## src/rtl/spike_aer_encoder.sv

```systemverilog
// Address-event encoder for an LIF neuron array: spike edges become {neuron, timestamp}
// events, arbitrated round-robin into a first-word-fall-through FIFO on a valid/ready stream.
module spike_aer_encoder #(
  parameter int NUM_NEURONS = 4,
  parameter int ADDR_W      = 2,
  parameter int TS_W        = 8,
  parameter int FIFO_DEPTH  = 4
) (
  input  logic                        clk,
  input  logic                        rst,
  input  logic [NUM_NEURONS-1:0]      spike_in,
  output logic                        ev_valid,
  input  logic                        ev_ready,
  output logic [ADDR_W-1:0]           ev_addr,
  output logic [TS_W-1:0]             ev_ts,
  output logic [$clog2(FIFO_DEPTH):0] fifo_count,
  output logic                        overflow,
  input  logic                        overflow_clr,
  output logic [TS_W-1:0]             timestamp
);

  localparam int PTR_W = $clog2(FIFO_DEPTH);
  localparam int CNT_W = PTR_W + 1;

  logic [TS_W-1:0]        ts_r;
  logic [NUM_NEURONS-1:0] prev_r;
  logic [NUM_NEURONS-1:0] pending_r;
  logic [TS_W-1:0]        pend_ts_r [NUM_NEURONS];
  logic [ADDR_W-1:0]      rr_ptr_r;
  logic [ADDR_W-1:0]      mem_addr_r [FIFO_DEPTH];
  logic [TS_W-1:0]        mem_ts_r [FIFO_DEPTH];
  logic [PTR_W-1:0]       wr_ptr_r;
  logic [PTR_W-1:0]       rd_ptr_r;
  logic [CNT_W-1:0]       count_r;
  logic                   valid_r;
  logic [ADDR_W-1:0]      head_addr_r;
  logic [TS_W-1:0]        head_ts_r;
  logic                   overflow_r;

  logic [NUM_NEURONS-1:0] edge_s;
  logic [NUM_NEURONS-1:0] gnt_onehot_s;
  logic [NUM_NEURONS-1:0] cap_s;
  logic                   drop_s;
  logic                   room_s;
  logic                   gnt_valid_s;
  logic [ADDR_W-1:0]      gnt_idx_s;
  logic                   push_s;
  logic                   pop_s;
  logic [PTR_W-1:0]       rd_next_s;
  logic [CNT_W-1:0]       count_next_s;
  logic [ADDR_W-1:0]      head_addr_next_s;
  logic [TS_W-1:0]        head_ts_next_s;

  assign edge_s = spike_in & ~prev_r;
  assign room_s = (count_r < CNT_W'(FIFO_DEPTH));
  // A re-edge is dropped only if the old event is still waiting; a granted slot frees up this cycle.
  assign drop_s = |(edge_s & pending_r & ~gnt_onehot_s);
  assign cap_s  = edge_s & ~(pending_r & ~gnt_onehot_s);
  assign push_s = gnt_valid_s;
  assign pop_s  = valid_r & ev_ready;

  // Round-robin search over pending slots starting at rr_ptr_r.
  always_comb begin
    int  idx_v;
    logic hit_v;
    gnt_valid_s  = 1'b0;
    gnt_idx_s    = '0;
    gnt_onehot_s = '0;
    idx_v        = 0;
    hit_v        = 1'b0;
    for (int k = 0; k < NUM_NEURONS; k++) begin
      idx_v = int'(rr_ptr_r) + k;
      idx_v = (idx_v >= NUM_NEURONS) ? (idx_v - NUM_NEURONS) : idx_v;
      hit_v = pending_r[idx_v] & room_s & ~gnt_valid_s;
      gnt_idx_s    = hit_v ? ADDR_W'(idx_v) : gnt_idx_s;
      gnt_onehot_s = hit_v ? (NUM_NEURONS'(1) << idx_v) : gnt_onehot_s;
      gnt_valid_s  = gnt_valid_s | hit_v;
    end
  end

  // Next FIFO read pointer, occupancy and head entry.
  always_comb begin
    rd_next_s = pop_s ? (rd_ptr_r + PTR_W'(1)) : rd_ptr_r;
    case ({push_s, pop_s})
      2'b10:   count_next_s = count_r + CNT_W'(1);
      2'b01:   count_next_s = count_r - CNT_W'(1);
      default: count_next_s = count_r;
    endcase
    if (push_s && (rd_next_s == wr_ptr_r)) begin
      head_addr_next_s = gnt_idx_s;
      head_ts_next_s   = pend_ts_r[gnt_idx_s];
    end else begin
      head_addr_next_s = mem_addr_r[rd_next_s];
      head_ts_next_s   = mem_ts_r[rd_next_s];
    end
  end

  // Free-running timestamp, edge-detect history and sticky overflow.
  always_ff @(posedge clk or posedge rst) begin
    if (rst) begin
      ts_r       <= '0;
      prev_r     <= '0;
      overflow_r <= 1'b0;
    end else begin
      ts_r       <= ts_r + TS_W'(1);
      prev_r     <= spike_in;
      overflow_r <= drop_s ? 1'b1 : (overflow_clr ? 1'b0 : overflow_r);
    end
  end

  // Per-neuron pending slots and round-robin pointer.
  always_ff @(posedge clk or posedge rst) begin
    if (rst) begin
      pending_r <= '0;
      rr_ptr_r  <= '0;
      for (int i = 0; i < NUM_NEURONS; i++) pend_ts_r[i] <= '0;
    end else begin
      pending_r <= edge_s | (pending_r & ~gnt_onehot_s);
      for (int i = 0; i < NUM_NEURONS; i++) begin
        if (cap_s[i]) pend_ts_r[i] <= ts_r;
      end
      if (gnt_valid_s) begin
        rr_ptr_r <= (int'(gnt_idx_s) == NUM_NEURONS - 1) ? '0 : (gnt_idx_s + ADDR_W'(1));
      end
    end
  end

  // Event FIFO storage, pointers and registered head outputs.
  always_ff @(posedge clk or posedge rst) begin
    if (rst) begin
      wr_ptr_r    <= '0;
      rd_ptr_r    <= '0;
      count_r     <= '0;
      valid_r     <= 1'b0;
      head_addr_r <= '0;
      head_ts_r   <= '0;
      for (int j = 0; j < FIFO_DEPTH; j++) begin
        mem_addr_r[j] <= '0;
        mem_ts_r[j]   <= '0;
      end
    end else begin
      if (push_s) begin
        mem_addr_r[wr_ptr_r] <= gnt_idx_s;
        mem_ts_r[wr_ptr_r]   <= pend_ts_r[gnt_idx_s];
        wr_ptr_r             <= wr_ptr_r + PTR_W'(1);
      end
      rd_ptr_r    <= rd_next_s;
      count_r     <= count_next_s;
      valid_r     <= (count_next_s != '0);
      head_addr_r <= head_addr_next_s;
      head_ts_r   <= head_ts_next_s;
    end
  end

  assign ev_valid   = valid_r;
  assign ev_addr    = head_addr_r;
  assign ev_ts      = head_ts_r;
  assign fifo_count = count_r;
  assign overflow   = overflow_r;
  assign timestamp  = ts_r;

endmodule

```

## config.mk

```make
export PLATFORM = asap7
export DESIGN_NAME = spike_aer_encoder
export DESIGN_NICKNAME = d
export VERILOG_FILES = /design/src/rtl/spike_aer_encoder.sv
export SDC_FILE = /design/constraint.sdc
export NUM_CORES = 1
export LEC_CHECK = 0
export ABC_AREA = 0
export BUFFER_PORTS_ARGS = -buffer_cell BUFx4_ASAP7_75t_R
export CAP_MARGIN = 10
export CORE_UTILIZATION = 60
export CORNER = TC
export CTS_CLUSTER_DIAMETER = 30
export DETAILED_ROUTE_END_ITERATION = 6
export PLACE_DENSITY = 0.8
export SYNTH_ARGS = -nofsm -noshare
export SYNTH_HDL_FRONTEND = slang
export SYNTH_SLANG_ARGS = --single-unit
export TNS_END_PERCENT = 100
```

## constraint.sdc

```tcl
# times in ps, capacitances in fF
create_clock -name clk -period 560 [get_ports clk]
set_clock_uncertainty 5 [all_clocks]
set_input_delay 0 -clock clk [delete_from_list [all_inputs] [get_ports clk]]
set_output_delay 0 -clock clk [all_outputs]
set_load 0.5 [all_outputs]
```

==> results by group, run 1 <==
Layout
  – Area of the multi-input gates: 39.1 um2
  – Area Growth Syn to Fin: 12.6%
  – Fillers: 742
  – Design Area, Final: 98.2 um2
  – Share of cells above drive strength 1: 31.9%
  – Antenna Cells: 0
  – Fin util: 69.0%
  – Reg area: 41.3 um2
  – Final nets: 753
  – Non-filler instance count after layout: 837

Logic synthesis
  – YS warnings: 1
  – Sequential area share after synthesis: 47.4%
  – Synth Cell Area: 87.2 um2
  – Top_reg_cell synth: DFFASRHQNx1
  – Area share of the largest cell type after synthesis: 47.4%
  – Synth area leaders: DFFASRHQNx1, OA21x2, NAND2x1
  – Cells after Synth: 604
  – Synth Area per Inst: 0.144 um2
  – #FFs+latches synth: 109
  – Netlist cell types: 41
  – Largest area contributor in the netlist: DFFASRHQNx1
  – Asr flop ratio synth: 100%

Place
  – GP Congestion: 0.559
  – Dpl hpwl: 1040 um
  – IO buf count: 30
  – Place WS: 79.2 ps
  – Dpl cells: 800
  – Placed inst area: 94.8 um2

Clock tree
  – Clock Path Buffers: 2
  – Clock transition at the registers of the reported paths: 28 ps
  – Setup Buffers After CTS: 0
  – Clk sink count: 109
  – CTS tree: built
  – Number of CTS-inserted buffers: 9
  – Worst-Skew Late Latency: 68 ps
  – Clk root buf: BUFx4
  – Htree depth: 3

Timing
  – Tcrit/Tclk final: 87.2%
  – Setup violations, final: 0
  – RSZ-0062 raised after global routing: false
  – Least-Margin Pin Slew: 258 ps
  – Post-route setup slack: 71.5 ps
  – Final hold vios: 0
  – Setup TNS: 0 ps
  – Fmax: 2050 MHz
  – Slew HR: 19.4%
  – Min Clock Period, post-route: 489 ps
  – Slew Limit Fails: 0

Die
  – Core Area: 142 um2
  – IO Count: 31
  – Die Y: 14.1 um
  – Initial core utilization: 61.3%
  – Rows: 44
  – Full die area: 198 um2
  – Die Width: 14.1 um

Global route
  – GRT M3 Usage: 20.0%
  – Number of global-route vias before repair: 5136
  – GR peak layer: M2
  – GR Util M2: 22.1%
  – Largest net degree at the start of global routing: 75
  – Overflow after GRT: 0
  – GRT Resource Usage Total: 9.57%
  – Grt M4 use: 2.10%
  – First-pass GRT wire length: 2450 um

Route
  – DR iter-0 viols: 119
  – DRT Pass-1 Iters: 4
  – Via density per instance: 6.93
  – DRC viols: 0
  – Detailed-route via count: 5801
  – Final ANT Viol Nets: 0
  – Drt wl/cell: 1.80 um
  – DRT Wirelength: 1510 um

Worst setup path
  – CP max stage delay: 107 ps
  – CP Launch Type: flip-flop
  – Worst Path Arrival: 533 ps
  – Critical Path, Cell by Cell: INVx2 > AND3x4 > OR3x2 > AND5x1 > OR4x1 > AND3x1 > NAND2x1 > OA21x2
  – Worst Setup End Kind: flip-flop
  – Required time of the critical path: 605 ps
  – Critical path's slowest cell: DFFASRHQNx1
  – CP Class: reg2reg
  – Crit path max fanout: 16

Power
  – Leak Pwr: 64.8 nW
  – VDD IR max: 4.66 mV
  – Pwr Density: 16100 mW/mm2

Outcome
  – Status: finished, final reports clean

Flow run
  – MaxCap Viol Count: 0

Min path
  – Class of the worst hold path: in2async
==> layout by cell type, fill, tap and decap left out, types with 4 or more instances in the layout <==
cell / netlist / routed
AND2x2: 14 / 14
AND3x1: 10 / 10
AND4x1: 5 / 5
AO21x1: 38 / 38
AO32x1: 8 / 8
BUFx2: 21 / 22
BUFx3: 8 / 6
BUFx4: 0 / 39
DFFASRHQNx1: 109 / 109
INVx1: 75 / 74
NAND2x1: 95 / 95
NOR2x1: 5 / 5
NOR3x1: 4 / 4
OA211x2: 25 / 25
OA21x2: 94 / 94
OAI21x1: 10 / 10
OR3x1: 30 / 30
OR4x1: 4 / 4
TIEHIx1: 1 / 109
XNOR2x2: 14 / 14
==> cell families after synthesis <==
kind of cell,synth area share [%]
buf+inv,7.82
flops,47.4
other cells,0.0501
simple gates,18.3
compound gates,23.3
xor+xnor,3.16
==> stage by stage <==
stage / hold WS (ps) / power (mW)
5_1_grt: 0.134 / 1.63
4_1_cts: 1.06 / 1.58
2_1_floorplan: -15.4 / 1.37
3_5_place_dp: 9.43 / 1.45
6_report: 1.59 / 1.58
3_3_place_gp: 9.32 / 1.43
==> synthesized netlist by cell type, types with 2 or more instances <==
cell type,n
BUFx6f,5
AO21x1,38
NAND2x1,95
OA21x2,94
BUFx3,8
OR4x1,4
OA211x2,25
OAI21x1,10
AO22x2,2
AND4x1,5
NOR3x1,4
BUFx2,21
OR3x1,30
XNOR2x2,14
NOR2x1,5
INVx1,75
AND2x2,14
XNOR2x1,2
AO31x2,2
AND3x1,10
AO32x1,8
AO211x2,3
AOI21x1,3
DFFASRHQNx1,109
INVx2,2
==> worst max-delay path: cells and delay by family (launching register included) <==
kind            cells  cell delay, ps
simple gates        6             281
flops               1             107
buf+inv             1              47
compound gates      1              26
==> registers in the layout (all words and copies together) (netlist names) <==
| name | count |
|---|---|
| ev_valid | 1 |
| mem_ts_r | 32 |
| wr_ptr_r | 2 |
| overflow | 1 |
| mem_addr_r | 8 |
| prev_r | 4 |
| fifo_count | 3 |
| timestamp | 8 |
| rr_ptr_r | 2 |
| pending_r | 4 |
| ev_ts | 8 |
| pend_ts_r | 32 |
| rd_ptr_r | 2 |
| ev_addr | 2 |
==> cell type report <==
type	instances	share of cell area [%]
repair buffers	58	5.28
clock inverters	2	0.178
tie cells	109	4.85
inverters	78	3.58
multi-input cells	380	39.8
well taps	88	2.61
clock buffers	13	1.68
flip-flops and latches	109	42.1
==> where the power goes <==
part	switching (mW)	internal, mW
Clock	0.0719	0.0563
Sequential	0.0777	0.389
Combinational	0.491	0.492
Total	0.641	0.936
==> final timing paths <==
| path | start | endpoint | slack (ps) | cells after the start |
|---|---|---|---|---|
| worst max-delay path | rr_ptr_r[1] | pend_ts_r[24] | 71 | 8 |
| worst min-delay path | rst | ev_valid | 2 | 4 |
| worst max register to register | rr_ptr_r[1] | pend_ts_r[24] | 71 | 8 |
| worst min register to register | fifo_count[1] | fifo_count[1] | 58 | 1 |
| max in group asynchronous | rst | ev_addr[1] | 384 | 5 |
| min in group clk | spike_in[1] | prev_r[1] | 4 | 5 |
==> timing repair <==
item,CTS,global route
hold buffers,22,0
hold endpoints to repair,84,0
resized for setup,0,0
==> layer usage <==
layer,routed length (um),share of wire (%)
M2,553,37
M3,784,52
M4,141,9.3
M5,29,1.9
M6,0,0
M7,0,0
No activity file was read; power rests on OpenSTA's default activity.
==> inputs of run 2 (changes only) <==
--- a/config.mk
+++ b/config.mk
@@ -6,13 +6,14 @@
 export NUM_CORES = 1
 export LEC_CHECK = 0
 export ABC_AREA = 0
-export BUFFER_PORTS_ARGS = -buffer_cell BUFx4_ASAP7_75t_R
 export CAP_MARGIN = 10
 export CORE_UTILIZATION = 60
 export CORNER = TC
 export CTS_CLUSTER_DIAMETER = 30
 export DETAILED_ROUTE_END_ITERATION = 6
-export PLACE_DENSITY = 0.8
+export DONT_BUFFER_PORTS = 1
+export PLACE_DENSITY = 0.78
+export SLEW_MARGIN = 20
 export SYNTH_ARGS = -nofsm -noshare
 export SYNTH_HDL_FRONTEND = slang
 export SYNTH_SLANG_ARGS = --single-unit
==> constraint.sdc (replaced) <==
# times in ps, capacitances in fF
create_clock -name clk -period 554 [get_ports clk]
set_clock_uncertainty 5 [all_clocks]
set_input_delay 0 -clock clk [delete_from_list [all_inputs] [get_ports clk]]
set_output_delay 0 -clock clk [all_outputs]
set_load 0.5 [all_outputs]
==> run 2 against run 1 <==
Against the previous run:
- critical endpoint is now pend_ts_r[25]
- via count increased by 0.53%
- global-route usage increased by 0.23 points
- die area unchanged
- largest power group unchanged
==> results by group, run 2 (synthesis results as in run 1) <==
Timing
  – RSZ-0062 raised after global routing: false
  – Final hold vios: 0
  – Least-Margin Pin Slew: 189 ps
  – Setup TNS: 0 ps
  – Slew HR: 40.8%
  – Fmax: 2050 MHz
  – Post-route setup slack: 65.0 ps
  – Min Clock Period, post-route: 489 ps
  – Tcrit/Tclk final: 88.3%
  – Slew Limit Fails: 0
  – WHS: 3.48 ps
  – Setup violations, final: 0

Route
  – Drt wl/cell: 1.88 um
  – DR iter-0 viols: 123
  – DRT M2 WL: 563 um
  – DRT Pass-1 Iters: 4
  – DRT Wirelength: 1550 um
  – DR WL M4: 155 um
  – DRC viols: 0
  – Final ANT Viol Nets: 0
  – M3 wire len: 805 um
  – Via density per instance: 7.07
  – Detailed-route via count: 5832

Layout
  – Top flop regs: mem_ts_r (32), pend_ts_r (32)
  – Area Growth Syn to Fin: 10.6%
  – Final nets: 741
  – Design Area, Final: 96.5 um2
  – Share of cells above drive strength 1: 30.8%
  – Antenna Cells: 0
  – Non-filler instance count after layout: 825
  – Most frequent cells in the layout: DFFASRHQNx1, TIEHIx1, NAND2x1
  – Fillers: 728

Die
  – IO Count: 31
  – Core Area: 142 um2
  – Rows: 44
  – Die Width: 14.1 um
  – Die Y: 14.1 um
  – Full die area: 198 um2
  – Initial core utilization: 61.3%

Place
  – IO buf count: 0
  – Place WS: 76.7 ps
  – Dpl hpwl: 1030 um
  – Dpl cells: 769
  – GP Congestion: 0.517
  – Placed inst area: 91.7 um2

Min path
  – Class of the worst hold path: in2async

Worst setup path
  – Critical Path Source: rr_ptr_r[1]
  – FF-to-FF Start: rr_ptr_r[1]
  – Worst Path Arrival: 534 ps
  – CP Class: reg2reg
  – R2r setup slk: 65 ps
  – Worst Setup End Kind: flip-flop
  – Required time of the critical path: 599 ps
  – CP Launch Type: flip-flop
  – Crit path max fanout: 16
  – R2R Path End: pend_ts_r[25]
  – Reg2Reg Depth: 8

Power
  – VDD IR max: 5.16 mV
  – Leak Pwr: 61.4 nW
  – Pwr Density: 16300 mW/mm2

Global route
  – First-pass GRT wire length: 2520 um
  – GRT Resource Usage Total: 9.80%
  – Number of global-route vias before repair: 5230
  – Overflow after GRT: 0
  – Largest net degree at the start of global routing: 68

Clock tree
  – Worst-Skew Late Latency: 68 ps
  – Number of CTS-inserted buffers: 9
  – Clock Path Buffers: 2
  – Htree depth: 3
  – Clk root buf: BUFx4
  – Clk sink count: 109
  – CTS tree: built
  – Clock transition at the registers of the reported paths: 31 ps

Flow run
  – MaxCap Viol Count: 0

Outcome
  – Status: finished, final reports clean
-- run 2: cell types whose count changed in the layout (fill, tap and decap cells not counted) --
cell	change
INVx3	-1
BUFx4	-30
BUFx2	+19
BUFx3	-1
INVx4	+1
-- run 2: power breakdown --
part / switching (mW) / total, mW / internal [mW]
Combinational: 0.499 / 0.977 / 0.478
Clock: 0.0729 / 0.126 / 0.0528
Sequential: 0.0775 / 0.470 / 0.393
-- run 2: metal layers --
metal,vias to the layer above,track usage (%),part of all wire [%]
M1,2155,-,-
M2,3284,22.5,36
M3,367,20.7,52
M4,26,2.81,10
M6,0,0,0
M7,-,0,0
M5,0,1.86,1.5
-- run 2: timing repair --
item / in CTS / in global routing
endpoints found under the hold margin: 111 / 0
hold buffers: 41 / 0
setup buffers: 0 / 0
-- run 2: worst max-delay path by stage --
stage,slack (ps),endpoint,cells past startpoint
4_1_cts,73,pend_ts_r[26],8
2_1_floorplan,145,mem_ts_r[1],10
3_5_place_dp,77,pend_ts_r[26],8
6_report,65,pend_ts_r[25],8
5_1_grt,55,pend_ts_r[28],8
3_3_place_gp,86,pend_ts_r[31],8
-- run 2: critical path: stages (launching register included) --
cell	delay [ps]
DFFASRHQNx1	107
INVx2	46
AND3x4	43
OR3x2	56
AND5x1	38
OR4x1	49
AND3x1	66
NAND2x1	27
OA21x2	25
-- run 2: per-stage QoR --
stage               power (mW)  util (%)
global route              1.63      67.8
global placement          1.42      64.4
finish                    1.57      67.8
floorplan                 1.39         -
detailed placement        1.43      64.4
CTS                       1.57      67.8
-- run 2: cell type report --
class,count,area [um2],share of cell area [%]
inverters,78,3.51,3.64
tie cells,109,4.77,4.94
multi-input cells,380,39.1,40.5
well taps,88,2.57,2.66
clock inverters,2,0.190,0.196
flip-flops and latches,109,41.3,42.8
clock buffers,13,1.55,1.60
repair buffers,46,3.53,3.66
==> inputs of run 3 (changes only) <==
--- a/config.mk
+++ b/config.mk
@@ -9,6 +9,7 @@
 export CAP_MARGIN = 10
 export CORE_UTILIZATION = 60
 export CORNER = TC
+export CTS_BUF_LIST = BUFx4_ASAP7_75t_R
 export CTS_CLUSTER_DIAMETER = 30
 export DETAILED_ROUTE_END_ITERATION = 6
 export DONT_BUFFER_PORTS = 1
==> run 3 against run 2 <==
Against the previous run:
- first-iteration DRC count up 8.1%
- clock power is 13% lower
- hold slack worse by 0.35 ps
- wire length shrank 0.39%
- non-clock buffer count rose by 1
- global-route usage hardly changed
- combinational power hardly changed
==> results by group, run 3 (synthesis results as in run 1) <==
Route
  – DRT Pass-1 Iters: 4
  – Via density per instance: 6.95
  – Final ANT Viol Nets: 0
  – DR iter-0 viols: 133
  – DRC viols: 0
  – Drt wl/cell: 1.87 um
  – Detailed-route via count: 5740
  – DRT Wirelength: 1540 um

Clock tree
  – CTS tree: built
  – Hold buffers post-CTS: 42
  – Setup Buffers After CTS: 0
  – Worst-Skew Late Latency: 68 ps
  – Htree depth: 3
  – Clock Path Buffers: 2
  – Clk sink count: 109
  – Number of CTS-inserted buffers: 9
  – Clk root buf: BUFx4
  – Clock transition at the registers of the reported paths: 32 ps

Die
  – IO Count: 31
  – Rows: 44
  – Die Y: 14.1 um
  – Core Area: 142 um2
  – Full die area: 198 um2
  – Initial core utilization: 61.3%
  – Die Width: 14.1 um

Global route
  – First-pass GRT wire length: 2510 um
  – Overflow after GRT: 0
  – GRT Resource Usage Total: 9.76%
  – Largest net degree at the start of global routing: 68
  – Number of global-route vias before repair: 5242

Worst setup path
  – Crit path max fanout: 16
  – Crit-path leading delay family: compound AO/OA/AOI/OAI gates
  – CP Class: reg2reg
  – Worst Path Arrival: 533 ps
  – R2r setup slk: 65 ps
  – R2R Path End: ev_ts[0]
  – FF-to-FF Start: rr_ptr_r[1]
  – WP buf/inv: 1
  – Critical path's slowest cell: DFFASRHQNx1
  – Critical Path Source: rr_ptr_r[1]
  – Required time of the critical path: 598 ps
  – CP Launch Type: flip-flop
  – Worst Setup EP: ev_ts[0]
  – Worst Setup End Kind: flip-flop
  – CP max stage delay: 107 ps
  – WP depth: 8
  – Reg2Reg Depth: 8
  – Critical Path, Cell by Cell: INVx2 > AND3x4 > OR3x2 > OA211x2 > NAND2x1 > AO21x1 > AO32x1 > OA21x2

Timing
  – Final hold vios: 0
  – Least-Margin Pin Slew: 188 ps
  – Min Clock Period, post-route: 489 ps
  – Setup violations, final: 0
  – Slew Limit Fails: 0
  – Setup TNS: 0 ps
  – Tcrit/Tclk final: 88.3%
  – RSZ-0062 raised after global routing: false
  – Fmax: 2040 MHz
  – Slew HR: 41.4%

Place
  – IO buf count: 0
  – Dpl hpwl: 1030 um
  – GP Congestion: 0.517

Power
  – Pwr Density: 16200 mW/mm2
  – VDD IR max: 5.14 mV
  – Net Sw Frac: 41.7%
  – Internal power: 0.908 mW
  – Clock share of power: 7.0%
  – Switching pwr: 0.650 mW
  – Seq pwr share: 30.2%
  – Leak Pwr: 60.9 nW
  – Combinational power share: 62.8%

Outcome
  – Status: finished, final reports clean

Layout
  – Area Growth Syn to Fin: 10.3%
  – Share of cells above drive strength 1: 30.9%
  – Final nets: 742
  – Most frequent cells in the layout: DFFASRHQNx1, TIEHIx1, NAND2x1
  – Top flop regs: mem_ts_r (32), pend_ts_r (32)
  – Fin util: 67.6%
  – Antenna Cells: 0

Min path
  – Class of the worst hold path: in2async

Flow run
  – MaxCap Viol Count: 0
## run 3: changes by cell type in the layout (fill, tap and decap cells not counted), sizes merged
cell  before  now
INV       80   83
BUF       59   57
## run 3: stage by stage
step	cells	hold WS (ps)	setup slack, ps	total power, mW	cell area (um2)
4_1_cts	826	3.27	72.6	1.55	96.2
2_1_floorplan	712	-15.4	145	1.39	92.0
6_report	826	3.13	65.0	1.56	96.2
3_5_place_dp	769	-15.2	76.7	1.43	91.7
5_1_grt	826	3.77	54.7	1.61	96.2
3_3_place_gp	769	-15.2	85.7	1.42	91.7
## run 3: tightest hold or removal path, stage by stage
cell and delay [ps]:
BUFx2 15, BUFx2 17, BUFx2 19, INVx3 10, BUFx2 19, BUFx8 34
## run 3: worst min-delay path by stage
stage               depth (start not counted)  slack, ps             to
finish                                      6          3  mem_addr_r[3]
CTS                                         6          3       overflow
floorplan                                   0        -15      prev_r[0]
global route                                6          4  mem_addr_r[3]
global placement                            0        -15      prev_r[2]
detailed placement                          0        -15      prev_r[2]
## run 3: per-layer routing
metal / share of wire (%) / global-route usage (%) / routed length [um] / vias to the layer above
M1: - / - / - / 2158
M2: 37 / 22.5 / 566 / 3247
M3: 52 / 20.8 / 805 / 307
M4: 9.6 / 2.77 / 148 / 28
M5: 1.3 / 1.56 / 20 / 0
M6: 0 / 0 / 0 / 0
M7: 0 / 0 / 0 / -
## run 3: layout make-up
type	count	area [um2]
tap	88	2.57
tie	109	4.77
multi-input combinational	380	39.1
clock buffer	10	1.02
fill	732	46.2
timing repair buffer	47	3.60
clock inverter	5	0.365
sequential	109	41.3
inverter	78	3.51
## run 3: power by group through the flow
stage                     Combinational, mW  Clock (mW)  Sequential [mW]
after floorplan                       0.926           0            0.460
after global placement                0.943           0            0.476
after detailed placement              0.957           0            0.477
after CTS                             0.974       0.111            0.469
after global routing                   1.02       0.116            0.476
final                                 0.979       0.109            0.470
